## config.mk

```make
export PLATFORM = ihp-sg13g2
export DESIGN_NAME = ccd_black_clamp
export DESIGN_NICKNAME = d
export VERILOG_FILES = /design/src/rtl/ccd_pkg.sv /design/src/rtl/axis_pipe_reg.sv /design/src/rtl/ccd_black_clamp.sv
export SDC_FILE = /design/constraint.sdc
export NUM_CORES = 1
export LEC_CHECK = 0
export BUFFER_PORTS_ARGS = -buffer_cell sg13g2_buf_4
export CAP_MARGIN = 0
export CORE_MARGIN = 24
export CORE_UTILIZATION = 60
export CTS_CLUSTER_SIZE = 7
export DETAILED_ROUTE_END_ITERATION = 12
export GPL_ROUTABILITY_DRIVEN = 0
export HOLD_SLACK_MARGIN = 0.05
export PLACE_DENSITY = 0.92
export SYNTH_ARGS = -nofsm -noshare
export SYNTH_HDL_FRONTEND = slang
export SYNTH_SLANG_ARGS = --single-unit
```

## constraint.sdc

```tcl
create_clock -name clk -period 2.8 [get_ports clk]
set_input_delay 0.14 -clock clk [delete_from_list [all_inputs] [get_ports clk]]
set_output_delay 0.14 -clock clk [all_outputs]
set_load 0.03 [all_outputs]
```

## src/rtl/ccd_pkg.sv

```systemverilog
// Shared constants and helpers for the CCD AXI-Stream pipeline (ccd2axis, ccd_black_clamp, rows_resize).
package ccd_pkg;

   localparam int OB_LOG2_DEF   = 4;
   localparam int CNT_WIDTH_DEF = 13;

   // Clamp a signed value into the unsigned range 0 .. 2**width-1.
   function automatic int sat_u(input int value, input int width);
      int max_val;
      max_val = (1 << width) - 1;
      if (value < 0)
         return 0;
      else if (value > max_val)
         return max_val;
      else
         return value;
   endfunction

endpackage

```

## src/rtl/axis_pipe_reg.sv

```systemverilog
// Single-stage AXI-Stream register slice carrying an opaque payload word.
module axis_pipe_reg #(
   parameter int WIDTH = 10
) (
   input  logic             clk,
   input  logic             reset,
   input  logic [WIDTH-1:0] in_data,
   input  logic             in_valid,
   output logic             in_ready,
   output logic [WIDTH-1:0] out_data,
   output logic             out_valid,
   input  logic             out_ready
);

   // A transfer happens when valid & ready are both high at a rising edge; a
   // held output (valid & ~ready) keeps its payload untouched until accepted.
   assign in_ready = ~out_valid | out_ready;

   always_ff @(posedge clk) begin
      if (reset) begin
         out_valid <= 1'b0;
         out_data  <= '0;
      end else if (in_ready) begin
         out_valid <= in_valid;
         if (in_valid)
            out_data <= in_data;
      end
   end

endmodule

```

## src/rtl/ccd_black_clamp.sv

```systemverilog
// Per-line optical-black averaging, black subtraction, pedestal and saturation.
// Optional macro BLACK_IIR_EN smooths the black level across lines with a 1/4 IIR.
module ccd_black_clamp
   import ccd_pkg::*;
#(
   parameter int DATA_WIDTH = 8,
   parameter int OB_LOG2    = OB_LOG2_DEF,
   parameter int CNT_WIDTH  = CNT_WIDTH_DEF
) (
   input  logic                  clk,
   input  logic                  reset,
   input  logic                  bypass,
   input  logic [DATA_WIDTH-1:0] pedestal,
   output logic [DATA_WIDTH-1:0] black_level,
   input  logic [DATA_WIDTH-1:0] s_axis_tdata,
   input  logic                  s_axis_tlast,
   input  logic                  s_axis_tuser,
   input  logic                  s_axis_tvalid,
   output logic                  s_axis_tready,
   output logic [DATA_WIDTH-1:0] m_axis_tdata,
   output logic                  m_axis_tlast,
   output logic                  m_axis_tuser,
   output logic                  m_axis_tvalid,
   input  logic                  m_axis_tready
);

   localparam int ACC_W = DATA_WIDTH + OB_LOG2;
   localparam int AR_W  = DATA_WIDTH + 2;
   localparam logic [CNT_WIDTH-1:0] OB_LAST = CNT_WIDTH'(2**OB_LOG2 - 1);
   localparam logic [CNT_WIDTH-1:0] CNT_MAX = '1;

   logic                  beat;
   logic [CNT_WIDTH-1:0]  count;
   logic [CNT_WIDTH-1:0]  eff_count;
   logic [ACC_W-1:0]      acc;
   logic [ACC_W-1:0]      acc_base;
   logic [ACC_W-1:0]      acc_sum;
   logic                  in_ob;
   logic                  ob_done;
   logic [DATA_WIDTH-1:0] avg;
   logic [DATA_WIDTH-1:0] level_next;
   logic signed [AR_W-1:0] diff_px;
   logic [DATA_WIDTH-1:0] corrected;

   assign beat = s_axis_tvalid & s_axis_tready;

   // A frame-start pixel restarts the line, even in the middle of one.
   assign eff_count = s_axis_tuser ? '0 : count;
   assign acc_base  = s_axis_tuser ? '0 : acc;
   assign acc_sum   = acc_base + ACC_W'(s_axis_tdata);
   assign in_ob     = (eff_count <= OB_LAST);
   assign ob_done   = (eff_count == OB_LAST);
   assign avg       = acc_sum[ACC_W-1:OB_LOG2];

`ifdef BLACK_IIR_EN
   logic                      level_valid;
   logic signed [DATA_WIDTH:0] level_delta;
   logic signed [DATA_WIDTH:0] level_step;
   logic signed [DATA_WIDTH:0] level_sum;

   assign level_delta = $signed({1'b0, avg}) - $signed({1'b0, black_level});
   assign level_step  = level_delta >>> 2;
   assign level_sum   = $signed({1'b0, black_level}) + level_step;
   assign level_next  = level_valid ? level_sum[DATA_WIDTH-1:0] : avg;
`else
   assign level_next  = avg;
`endif

   // Pixel uses the level in force before this beat, so OB pixels see the previous line's level.
   assign diff_px   = $signed({2'b00, s_axis_tdata}) - $signed({2'b00, black_level})
                    + $signed({2'b00, pedestal});
   assign corrected = bypass ? s_axis_tdata
                             : DATA_WIDTH'(sat_u(int'(diff_px), DATA_WIDTH));

   always_ff @(posedge clk) begin
      if (reset) begin
         count       <= '0;
         acc         <= '0;
         black_level <= '0;
`ifdef BLACK_IIR_EN
         level_valid <= 1'b0;
`endif
      end else if (beat) begin
         if (s_axis_tlast)
            count <= '0;
         else if (eff_count != CNT_MAX)
            count <= eff_count + 1'b1;
         else
            count <= eff_count;

         // Short lines drop their partial sum; a complete OB run consumes it.
         acc <= (in_ob && !ob_done && !s_axis_tlast) ? acc_sum : '0;

         if (ob_done) begin
            black_level <= level_next;
`ifdef BLACK_IIR_EN
            level_valid <= 1'b1;
`endif
         end
      end
   end

   axis_pipe_reg #(
      .WIDTH(DATA_WIDTH + 2)
   ) u_out_reg (
      .clk      (clk),
      .reset    (reset),
      .in_data  ({s_axis_tuser, s_axis_tlast, corrected}),
      .in_valid (s_axis_tvalid),
      .in_ready (s_axis_tready),
      .out_data ({m_axis_tuser, m_axis_tlast, m_axis_tdata}),
      .out_valid(m_axis_tvalid),
      .out_ready(m_axis_tready)
   );

endmodule

```

==> results of run 1 <==
layout by cell type (no fill, tap or decap), types with 14 or more instances in the layout:
cell type  netlist  routed
nand3_1         17      17
buf_1           23      25
o21ai_1         47      47
a21oi_1         49      49
a21o_1          14      14
xnor2_1         25      25
nor2_1          46      46
a22oi_1         18      18
tiehi            1      44
buf_4            3      51
inv_1           26      30
nor3_1          22      22
nand2_1         47      47
dfrbpq_1        44      44
metal layers:
layer	vias to the layer above	wire length [um]
Metal1	1847	-
Metal2	1633	6960
Metal3	235	5160
Metal4	8	1320
Metal5	-	28
critical path: cells and delay by family (launching register included):
family | cells | cell delay, ps
and+or+nand+nor | 4 | 630
buffers and inverters | 1 | 190
AOI/OAI and AO/OA | 7 | 1180
DFF | 1 | 240
area by class of cell:
cell class / count / area, um2 / area share, %
sequential: 44 / 2160 / 29.6
inverter: 26 / 142 / 1.94
clock inverter: 4 / 21.8 / 0.299
tie: 44 / 319 / 4.38
clock buffer: 9 / 131 / 1.79
multi-input combinational: 378 / 3720 / 51.1
timing repair buffer: 67 / 791 / 10.9
worst min-delay path by stage:
stage                          start                    end  slack (ps)  depth (start not counted)
6_report               s_axis_tvalid    u_out_reg.out_valid          80                          3
5_1_grt                s_axis_tvalid    u_out_reg.out_valid          70                          3
4_1_cts                s_axis_tvalid    u_out_reg.out_valid          70                          3
3_5_place_dp   u_out_reg.out_data[9]  u_out_reg.out_data[9]         300                          2
3_3_place_gp   u_out_reg.out_data[8]  u_out_reg.out_data[8]         290                          2
2_1_floorplan          s_axis_tvalid    u_out_reg.out_valid         240                          2
cells by family after synthesis:
kind of cell    count (synthesis)  share of synthesized area, %
compound gates                139                          22.2
mux                             3                         0.859
flops                          44                          34.0
simple gates                  201                          27.7
buf+inv                        58                          7.10
xor+xnor                       35                          8.02
other cells                     1                         0.115
synth_stat cells:
cell type   n
nand3_1    17
nor2b_2     1
a22oi_1    18
nand3b_1    2
buf_4       3
nand2b_1   13
and2_1     13
nor3_1     22
or3_1       2
nor2_1     46
or2_1       7
inv_1      26
buf_2       3
nor2b_1    11
a21o_2      1
xor2_1     10
buf_8       3
xnor2_1    25
a21o_1     14
a21oi_1    49
nand4_1     4
a221oi_1   10
or4_1       3
tiehi       1
o21ai_1    47
dfrbpq_1   44
nand2_1    47
nor4_2      3
mux2_1      3
buf_1      23
and3_1      3
nor4_1      7
stage by stage:
| stage | hold slack [ps] | std cells | utilization [%] | instance area (um2) | power, mW |
|---|---|---|---|---|---|
| after CTS | 69.9 | 572 | 72.2 | 7280 | 1.37 |
| after floorplan | 243 | 524 | - | 6650 | 1.03 |
| after global placement | 289 | 559 | 70.7 | 7130 | 1.09 |
| final | 81.3 | 572 | 72.2 | 7280 | 1.37 |
| after detailed placement | 297 | 559 | 70.7 | 7130 | 1.10 |
| after global routing | 65.8 | 572 | 72.2 | 7280 | 1.42 |
sequential cells by signal, summed over array words and instances, names as in the netlist:
signal and cells:
black_level 8, count 13, u_out_reg.out_data 10, u_out_reg.out_valid 1, acc 12
power groups by stage:
stage	clock network, mW	logic, mW	registers (mW)
after detailed placement	0	0.209	0.892
final	0.274	0.213	0.881
after floorplan	0	0.129	0.902
after global placement	0	0.201	0.891
after CTS	0.283	0.210	0.880
after global routing	0.308	0.234	0.880
==> impl_metrics.py, run 1 <==
metrics = {
    "worst_setup_path": {
        "slowest_delay_ps": 270,
        "r2r_start": "black_level[0]",
        "worstReg2RegEnd": "u_out_reg.out_data[0]",
        "cp-start-kind": "register",
        "r2r_slack_ps": 410,
        "r2r_cells": 12,
        "crit_chain": "nor2b_2 > a221oi_1 > buf_1 > o21ai_1 > nand3_1 > a21oi_1 > or4_1 > a22oi_1 > a21o_1 > a22oi_1 > a21o_2 > nor4_2",
        "required_ps": 2890,
        "crit_top_cell": "a22oi_1",
        "arrival_ps": 2490,
        "crit_fanout": 6,
        "crit_start": "black_level[0]",
        "cpMaxStageDelayCell": "a221oi_1",
        "crit_path_end": "u_out_reg.out_data[0]",
        "cp-end-kind": "register",
        "worstSetupPathType": "reg -> reg",
    },
    "clock_network": {
        "cts_repair_resize_count": 0,
        "cts_buffers": 9,
        "clk_latency_ps": 240,
        "cts_root_buf": "buf_4",
        "hold_buffers": 0,
        "clockBufferDepth": 2,
        "cts_setup_buffers": 0,
        "htree_levels": 3,
        "cts_num_sinks": 44,
        "cts_tree": "done",
        "clk_pin_slew_ps": 50,
    },
    "power_and_ir_drop": {
        "p_seq_share_pct": 64.4,
        "swShare_pct": 21.3,
        "combPwrFrac_pct": 15.6,
        "p_per_area_nw_per_um2": 188,
        "peakVddDrop_uv": 2030,
        "cellInternalPower_mw": 1.08,
        "pwr-share-clk_pct": 20.0,
        "p_switching_mw": 0.291,
        "p_leak_nw": 216,
    },
    "global_route": {
        "gr-usage-all-layers_pct": 8.29,
        "busiest_layer": "Metal2",
        "grt_pass1_wl_mm": 21.5,
        "use_metal4_pct": 1.09,
        "grt_antenna_before_repair": 0,
        "grt_max_degree": 9,
        "grt_pass1_vias": 3518,
        "grtUsagemetal3_pct": 10.9,
        "grt_use_metal2_pct": 22.7,
        "overflow": 0,
    },
    "timing": {
        "fin_worst_skew_ps": 7.46,
        "finalCritPeriodShare_pct": 85.5,
        "finalSetupViolCount": 0,
        "slew_headroom_pct": 86.1,
        "fin_ws_ps": 405,
        "fin_tns_setup_ps": 0,
        "drv_fanout": 0,
        "rsz0062_at_grt": "false",
        "layout_min_cycle_time_ps": 2390,
        "worst_slew_pin_slew_ps": 349,
        "slew_viol_final": 0,
        "max_clock_freq_mhz": 418,
        "finalHoldViolations": 0,
    },
    "run": {
        "drv_cap": 0,
    },
    "yosys": {
        "synthDistinctLibCells": 32,
        "yosysSeqAreaShare_pct": 34.0,
        "syn_area_um2": 6340,
        "synth.largest_area_cell": "dfrbpq_1",
        "syn_inst": 481,
        "synth_area_leaders": "dfrbpq_1 34%, a21oi_1 7.0%, o21ai_1 6.7%, xnor2_1 5.7%, nand2_1 5.4%",
        "ys_ff_latch": 44,
        "synth_top_area_share_pct": 34.0,
        "avgSynthCellArea_um2": 13.2,
        "ys_warn_count": 1,
    },
    "drt": {
        "via_per_inst": 6.51,
        "drt_iter0_markers": 383,
        "antenna_left": 0,
        "wire_per_inst_um": 23.5,
        "drc": 0,
        "vias": 3723,
        "drt_wl_total_mm": 13.5,
        "dr.pass1.iters": 5,
    },
    "layout": {
        "nets": 593,
        "n_fill_cell": 477,
        "diodes": 0,
        "area_growth_pct": 14.9,
        "drive_gt1_share_pct": 9.79,
    },
    "floorplan": {
        "die_w_um": 151,
        "start_util_pct": 62.8,
        "row_count": 26,
        "die_h_um": 151,
        "fp.dieArea_um2": 22700,
        "well_tap_count": 0,
        "core_um2": 10100,
        "ios": 43,
    },
    "placement": {
        "portBuffers": 42,
        "place_ws_ps": 477,
        "dp_hpwl_mm": 10.9,
    },
    "worst_hold_path": {
        "hold_class": "in -> reg",
    },
    "outcome": {
        "outcome": "finished, final reports clean",
    },
}
No activity file was read; power rests on OpenSTA's default activity.
==> inputs of run 2 (changes only) <==
--- a/config.mk
+++ b/config.mk
@@ -8,12 +8,12 @@
 export BUFFER_PORTS_ARGS = -buffer_cell sg13g2_buf_4
 export CAP_MARGIN = 0
 export CORE_MARGIN = 24
-export CORE_UTILIZATION = 60
+export CORE_UTILIZATION = 53
 export CTS_CLUSTER_SIZE = 7
 export DETAILED_ROUTE_END_ITERATION = 12
 export GPL_ROUTABILITY_DRIVEN = 0
 export HOLD_SLACK_MARGIN = 0.05
-export PLACE_DENSITY = 0.92
+export PLACE_DENSITY = 0.84
 export SYNTH_ARGS = -nofsm -noshare
 export SYNTH_HDL_FRONTEND = slang
 export SYNTH_SLANG_ARGS = --single-unit
==> run 2 against run 1 <==
  * Sequential power hardly changed
  * Clock power hardly changed
  * Sequential cell count stayed put
  * Design area stayed put
  * Total power is 0.11% lower
  * Hold slack better by 11 ps
  * Register-to-register slack better by 20 ps
  * Non-clock buffer count stayed put
  * Combinational power hardly changed
  * Sequential share of layout area stayed put
  * First-iteration DRC count is 1.0% higher
  * Largest cell class unchanged
==> impl_metrics.py, run 2 (synthesis gave the netlist of run 1 again) <==
metrics = {
    "outcome": {
        "outcome": "finished, final reports clean",
    },
    "power_and_ir_drop": {
        "peakVddDrop_uv": 2270,
        "p_per_area_nw_per_um2": 188,
        "p_leak_nw": 299,
    },
    "layout": {
        "diodes": 0,
        "largest_reg_flops": 13,
        "drive_gt1_share_pct": 9.79,
        "top_register": "count",
        "final_util_pct": 63.2,
        "reg_top3": "count x13, acc x12, u_out_reg.out_data x10",
        "n_fill_cell": 612,
        "final_cell_mix": "51 x buf_4, 49 x a21oi_1, 47 x nand2_1, 47 x o21ai_1, 46 x nor2_1",
        "stdcell_area_um2": 7280,
        "final_common_cell": "buf_4",
        "area_growth_pct": 14.9,
        "nets": 593,
    },
    "floorplan": {
        "fp.dieArea_um2": 24800,
        "die_h_um": 157,
        "start_util_pct": 55.0,
        "well_tap_count": 0,
        "die_w_um": 157,
        "ios": 43,
        "core_um2": 11500,
        "row_count": 28,
    },
    "worst_setup_path": {
        "crit_fanout": 8,
        "arrival_ps": 2470,
        "crit_top_cell": "a221oi_1",
        "cpMaxStageDelayCell": "dfrbpq_1",
        "cp_num_buf_inv": 1,
        "cp-end-kind": "register",
        "required_ps": 2900,
        "slowest_delay_ps": 260,
        "crit_chain": "nor2b_2 > a221oi_1 > buf_1 > o21ai_1 > nand4_1 > a221oi_1 > a21o_1 > xor2_1 > and2_1 > a22oi_1 > a21o_2 > nor4_2",
        "worstSetupPathType": "reg -> reg",
        "crit_family": "compound AO/OA/AOI/OAI gates",
        "cp-start-kind": "register",
        "r2r_start": "black_level[0]",
        "r2r_slack_ps": 430,
        "crit_start": "black_level[0]",
    },
    "drt": {
        "via_per_inst": 6.32,
        "dr.pass1.iters": 4,
        "wire_per_inst_um": 23.2,
        "drt_wl_total_mm": 13.3,
        "vias": 3614,
        "drt_iter0_markers": 387,
        "antenna_left": 0,
        "drc": 0,
    },
    "timing": {
        "worst_slew_pin_slew_ps": 422,
        "fin_ws_ps": 428,
        "slew_headroom_pct": 83.2,
        "finalSetupViolCount": 0,
        "finalHoldViolations": 0,
        "slew_viol_final": 0,
        "drv_fanout": 0,
        "layout_min_cycle_time_ps": 2370,
        "max_clock_freq_mhz": 422,
        "fin_tns_setup_ps": 0,
        "finalCritPeriodShare_pct": 84.7,
        "rsz0062_at_grt": "false",
        "fin_worst_skew_ps": 6.93,
    },
    "run": {
        "drv_cap": 0,
    },
    "placement": {
        "place_area_um2": 7130,
        "portBuffers": 42,
        "dp_hpwl_mm": 10.6,
        "place_ws_ps": 440,
    },
    "clock_network": {
        "cts_buffers": 9,
        "cts_setup_buffers": 0,
        "cts_repair_resize_count": 0,
        "cts_root_buf": "buf_4",
        "clk_pin_slew_ps": 50,
        "htree_levels": 3,
        "hold_buffers": 0,
        "cts_tree": "done",
        "cts_num_sinks": 44,
        "clockBufferDepth": 2,
        "clk_latency_ps": 230,
    },
    "global_route": {
        "gr-usage-all-layers_pct": 7.51,
        "grt_pass1_wl_mm": 21.3,
        "overflow": 0,
        "grt_max_degree": 9,
        "grt_antenna_before_repair": 0,
        "grt_pass1_vias": 3387,
    },
    "worst_hold_path": {
        "hold_class": "in -> reg",
        "min_from": "s_axis_tvalid",
    },
}
-- run 2: cell counts in the layout (fill, tap and decap cells not counted) --
No cell type changed its count.
-- run 2: layout make-up --
cell class	instances	area, um2	area share, %
Tie cell	44	319	4.38
Sequential cell	44	2160	29.6
Inverter	26	142	1.94
Multi-Input combinational cell	378	3720	51.1
Timing Repair Buffer	67	791	10.9
Clock buffer	9	131	1.79
Clock inverter	4	21.8	0.299
-- run 2: worst register-to-register path: stages (launching register included) --
cell and delay [ps]:
dfrbpq_1 260, nor2b_2 150, a221oi_1 100, buf_1 160, o21ai_1 150, nand4_1 140
a221oi_1 240, a21o_1 190, xor2_1 210, and2_1 140, a22oi_1 150, a21o_2 200
nor4_2 140
-- run 2: power by group --
group	total (mW)	internal, mW	switching (mW)
Clock	0.275	0.123	0.152
Sequential	0.880	0.871	0.00916
Combinational	0.211	0.0832	0.128
Total	1.37	1.08	0.289
-- run 2: final timing paths --
check | to | cells past startpoint
hold reg to reg | u_out_reg.out_data[9] | 2
setup / recovery | u_out_reg.out_data[0] | 12
hold / removal | u_out_reg.out_valid | 3
setup reg to reg | u_out_reg.out_data[0] | 12
-- run 2: per-stage QoR --
step	total power, mW	cells	hold WS [ps]
final	1.37	572	92.0
after detailed placement	1.10	559	297
after global routing	1.43	572	66.7
after CTS	1.37	572	74.0
after global placement	1.09	559	291
after floorplan	1.03	524	243
-- run 2: layer usage --
layer / GRT usage (%) / wire length, um / vias up
Metal1: - / - / 1838
Metal2: 21.0 / 7000 / 1597
Metal3: 10.2 / 5170 / 170
Metal4: 0.149 / 986 / 9
Metal5: 0 / 94 / -
==> inputs of run 3 (changes only) <==
==> constraint.sdc (replaced) <==
create_clock -name clk -period 2.2 [get_ports clk]
set_input_delay 0.11 -clock clk [delete_from_list [all_inputs] [get_ports clk]]
set_output_delay 0.11 -clock clk [all_outputs]
set_load 0.03 [all_outputs]
==> run 3 against run 2 <==
  * Total power increased by 28%
  * Worst setup slack got worse by 380 ps
  * Sequential share of layout area decreased by 0.78 points
  * Sequential cell count unchanged
  * Cell count increased by 3.3%
  * Via count increased by 3.5%
  * Largest power group unchanged
  * Highest routed layer unchanged
==> impl_metrics.py, run 3 (synthesis gave the netlist of run 1 again) <==
metrics = {
    "layout": {
        "diodes": 0,
        "drive_gt1_share_pct": 11.7,
        "stdcell_area_um2": 7490,
        "area_growth_pct": 18.2,
        "final_cell_mix": "52 x buf_4, 47 x nand2_1, 47 x a21oi_1, 47 x o21ai_1, 45 x nor2_1",
        "register_area_um2": 2160,
        "nets": 612,
        "largest_reg_flops": 13,
        "final_common_cell": "buf_4",
        "n_fill_cell": 589,
        "reg_top3": "count x13, acc x12, u_out_reg.out_data x10",
        "top_register": "count",
        "final_util_pct": 64.9,
        "multi_input_area_um2": 3750,
    },
    "drt": {
        "dr_wl_metal4_um": 856,
        "antenna_left": 0,
        "drt_wl_total_mm": 13.7,
        "via_per_inst": 6.33,
        "routed.top_layer": "Metal5",
        "metal3_length_mm": 5.43,
        "vias": 3742,
        "dr.pass1.iters": 5,
        "wl_metal2_mm": 7.37,
        "drc": 0,
        "wire_per_inst_um": 23.1,
        "drt_iter0_markers": 402,
    },
    "timing": {
        "finalSetupViolCount": 0,
        "slew_viol_final": 0,
        "fin_ws_ps": 49.6,
        "rsz0062_at_grt": "true",
        "layout_min_cycle_time_ps": 2150,
        "finalHoldViolations": 0,
        "slew_headroom_pct": 83.5,
        "fin_worst_skew_ps": 4.38,
        "max_clock_freq_mhz": 465,
        "finalCritPeriodShare_pct": 97.7,
        "fin_tns_setup_ps": 0,
        "worst_slew_pin_slew_ps": 414,
        "drv_fanout": 0,
    },
    "clock_network": {
        "htree_levels": 3,
        "clk_pin_slew_ps": 50,
        "cts_buffers": 9,
        "clk_latency_ps": 230,
        "cts_root_buf": "buf_4",
        "cts_tree": "done",
        "cts_num_sinks": 44,
        "clockBufferDepth": 2,
    },
    "worst_setup_path": {
        "crit_fanout": 7,
        "crit_top_cell": "a221oi_1",
        "slowest_delay_ps": 240,
        "required_ps": 2310,
        "r2r_start": "black_level[1]",
        "crit_start": "black_level[1]",
        "cp.depth": 14,
        "crit_family": "compound AO/OA/AOI/OAI gates",
        "cp_num_buf_inv": 3,
        "cp-start-kind": "register",
        "arrival_ps": 2260,
        "worstReg2RegEnd": "u_out_reg.out_data[2]",
        "cpMaxStageDelayCell": "or4_1",
        "cp-end-kind": "register",
        "r2r_slack_ps": 50,
        "crit_path_end": "u_out_reg.out_data[2]",
        "r2r_cells": 14,
        "crit_chain": "nor2b_2 > a221oi_1 > buf_2 > buf_1 > or2_1 > a221oi_1 > a221oi_1 > or4_1 > a22oi_1 > a22oi_1 > o21ai_1 > buf_1 > nor2_2 > nor3_2",
        "worstSetupPathType": "reg -> reg",
    },
    "global_route": {
        "grt_max_degree": 9,
        "grt_pass1_vias": 3488,
        "grt_antenna_before_repair": 0,
        "overflow": 0,
        "gr-usage-all-layers_pct": 7.59,
        "grt_pass1_wl_mm": 21.6,
    },
    "floorplan": {
        "fp.dieArea_um2": 24800,
        "ios": 43,
        "die_w_um": 157,
        "start_util_pct": 55.0,
        "die_h_um": 157,
        "well_tap_count": 0,
        "row_count": 28,
        "core_um2": 11500,
    },
    "power_and_ir_drop": {
        "p_leak_nw": 292,
        "p_switching_mw": 0.374,
        "p_seq_share_pct": 64.0,
        "p_per_area_nw_per_um2": 234,
        "cellInternalPower_mw": 1.38,
        "combPwrFrac_pct": 16.0,
        "peakVddDrop_uv": 3580,
        "pwr-share-clk_pct": 20.0,
        "swShare_pct": 21.3,
    },
    "run": {
        "drv_cap": 0,
    },
    "placement": {
        "place_ws_ps": 26.7,
        "dp_hpwl_mm": 10.8,
        "place_area_um2": 7160,
        "portBuffers": 42,
    },
    "worst_hold_path": {
        "hold_class": "in -> reg",
    },
    "outcome": {
        "outcome": "finished, final reports clean",
    },
}
## run 3: changes by cell type in the layout (fill, tap and decap cells not counted), moves of 2 or more
cell,previous run,this run
a21oi_1,49,47
buf_2,0,4
a21oi_2,0,2
nor2b_2,1,3
buf_1,25,37
dlygate4sd3_1,0,2
nor2b_1,11,9
## run 3: cell type report
| class | instances | share of cell area [%] |
|---|---|---|
| clock buffer | 9 | 1.74 |
| clock inverter | 4 | 0.291 |
| inverter | 26 | 1.91 |
| multi-input combinational | 378 | 50.1 |
| sequential | 44 | 28.8 |
| tie | 44 | 4.26 |
| timing repair buffer | 86 | 12.8 |
## run 3: worst min path at each step
stage	from	depth (start not counted)	end
4_1_cts	s_axis_tlast	3	u_out_reg.out_data[8]
6_report	s_axis_tlast	3	u_out_reg.out_data[8]
2_1_floorplan	s_axis_tvalid	2	u_out_reg.out_valid
5_1_grt	s_axis_tdata[0]	3	acc[0]
3_3_place_gp	reset	2	u_out_reg.out_valid
3_5_place_dp	reset	2	u_out_reg.out_valid
## run 3: repair_timing
action                                 in CTS  in global routing
setup buffers                               0                 13
endpoints found under the hold margin       1                  0
setup endpoints to repair                   0                 15
hold buffers                                2                  0
gates resized for setup                     0                 11
## run 3: power by group through the flow
stage	Clock (mW)	Combinational [mW]	Sequential (mW)
after floorplan	0	0.164	1.15
after global placement	0	0.260	1.13
after detailed placement	0	0.267	1.14
after CTS	0.362	0.270	1.12
after global routing	0.393	0.308	1.12
final	0.351	0.280	1.12
## run 3: through the flow
step / std cells / hold slack, ps / power [mW]
6_report: 591 / 74.8 / 1.75
5_1_grt: 591 / 59.5 / 1.82
4_1_cts: 578 / 65.2 / 1.75
3_5_place_dp: 563 / 285 / 1.40
3_3_place_gp: 563 / 278 / 1.39
2_1_floorplan: 524 / 213 / 1.31
## run 3: routing by layer
layer / GRT usage [%] / vias to the layer above
Metal1: - / 1865
Metal2: 20.7 / 1705
Metal4: 0.411 / 4
Metal5: 0 / -
Metal3: 10.5 / 168
## run 3: worst min-delay path: cells and delay by family
| family | cells | cell delay (ps) |
|---|---|---|
| AOI/OAI and AO/OA | 1 | 50 |
| buffers and inverters | 1 | 80 |
| and+or+nand+nor | 1 | 40 |
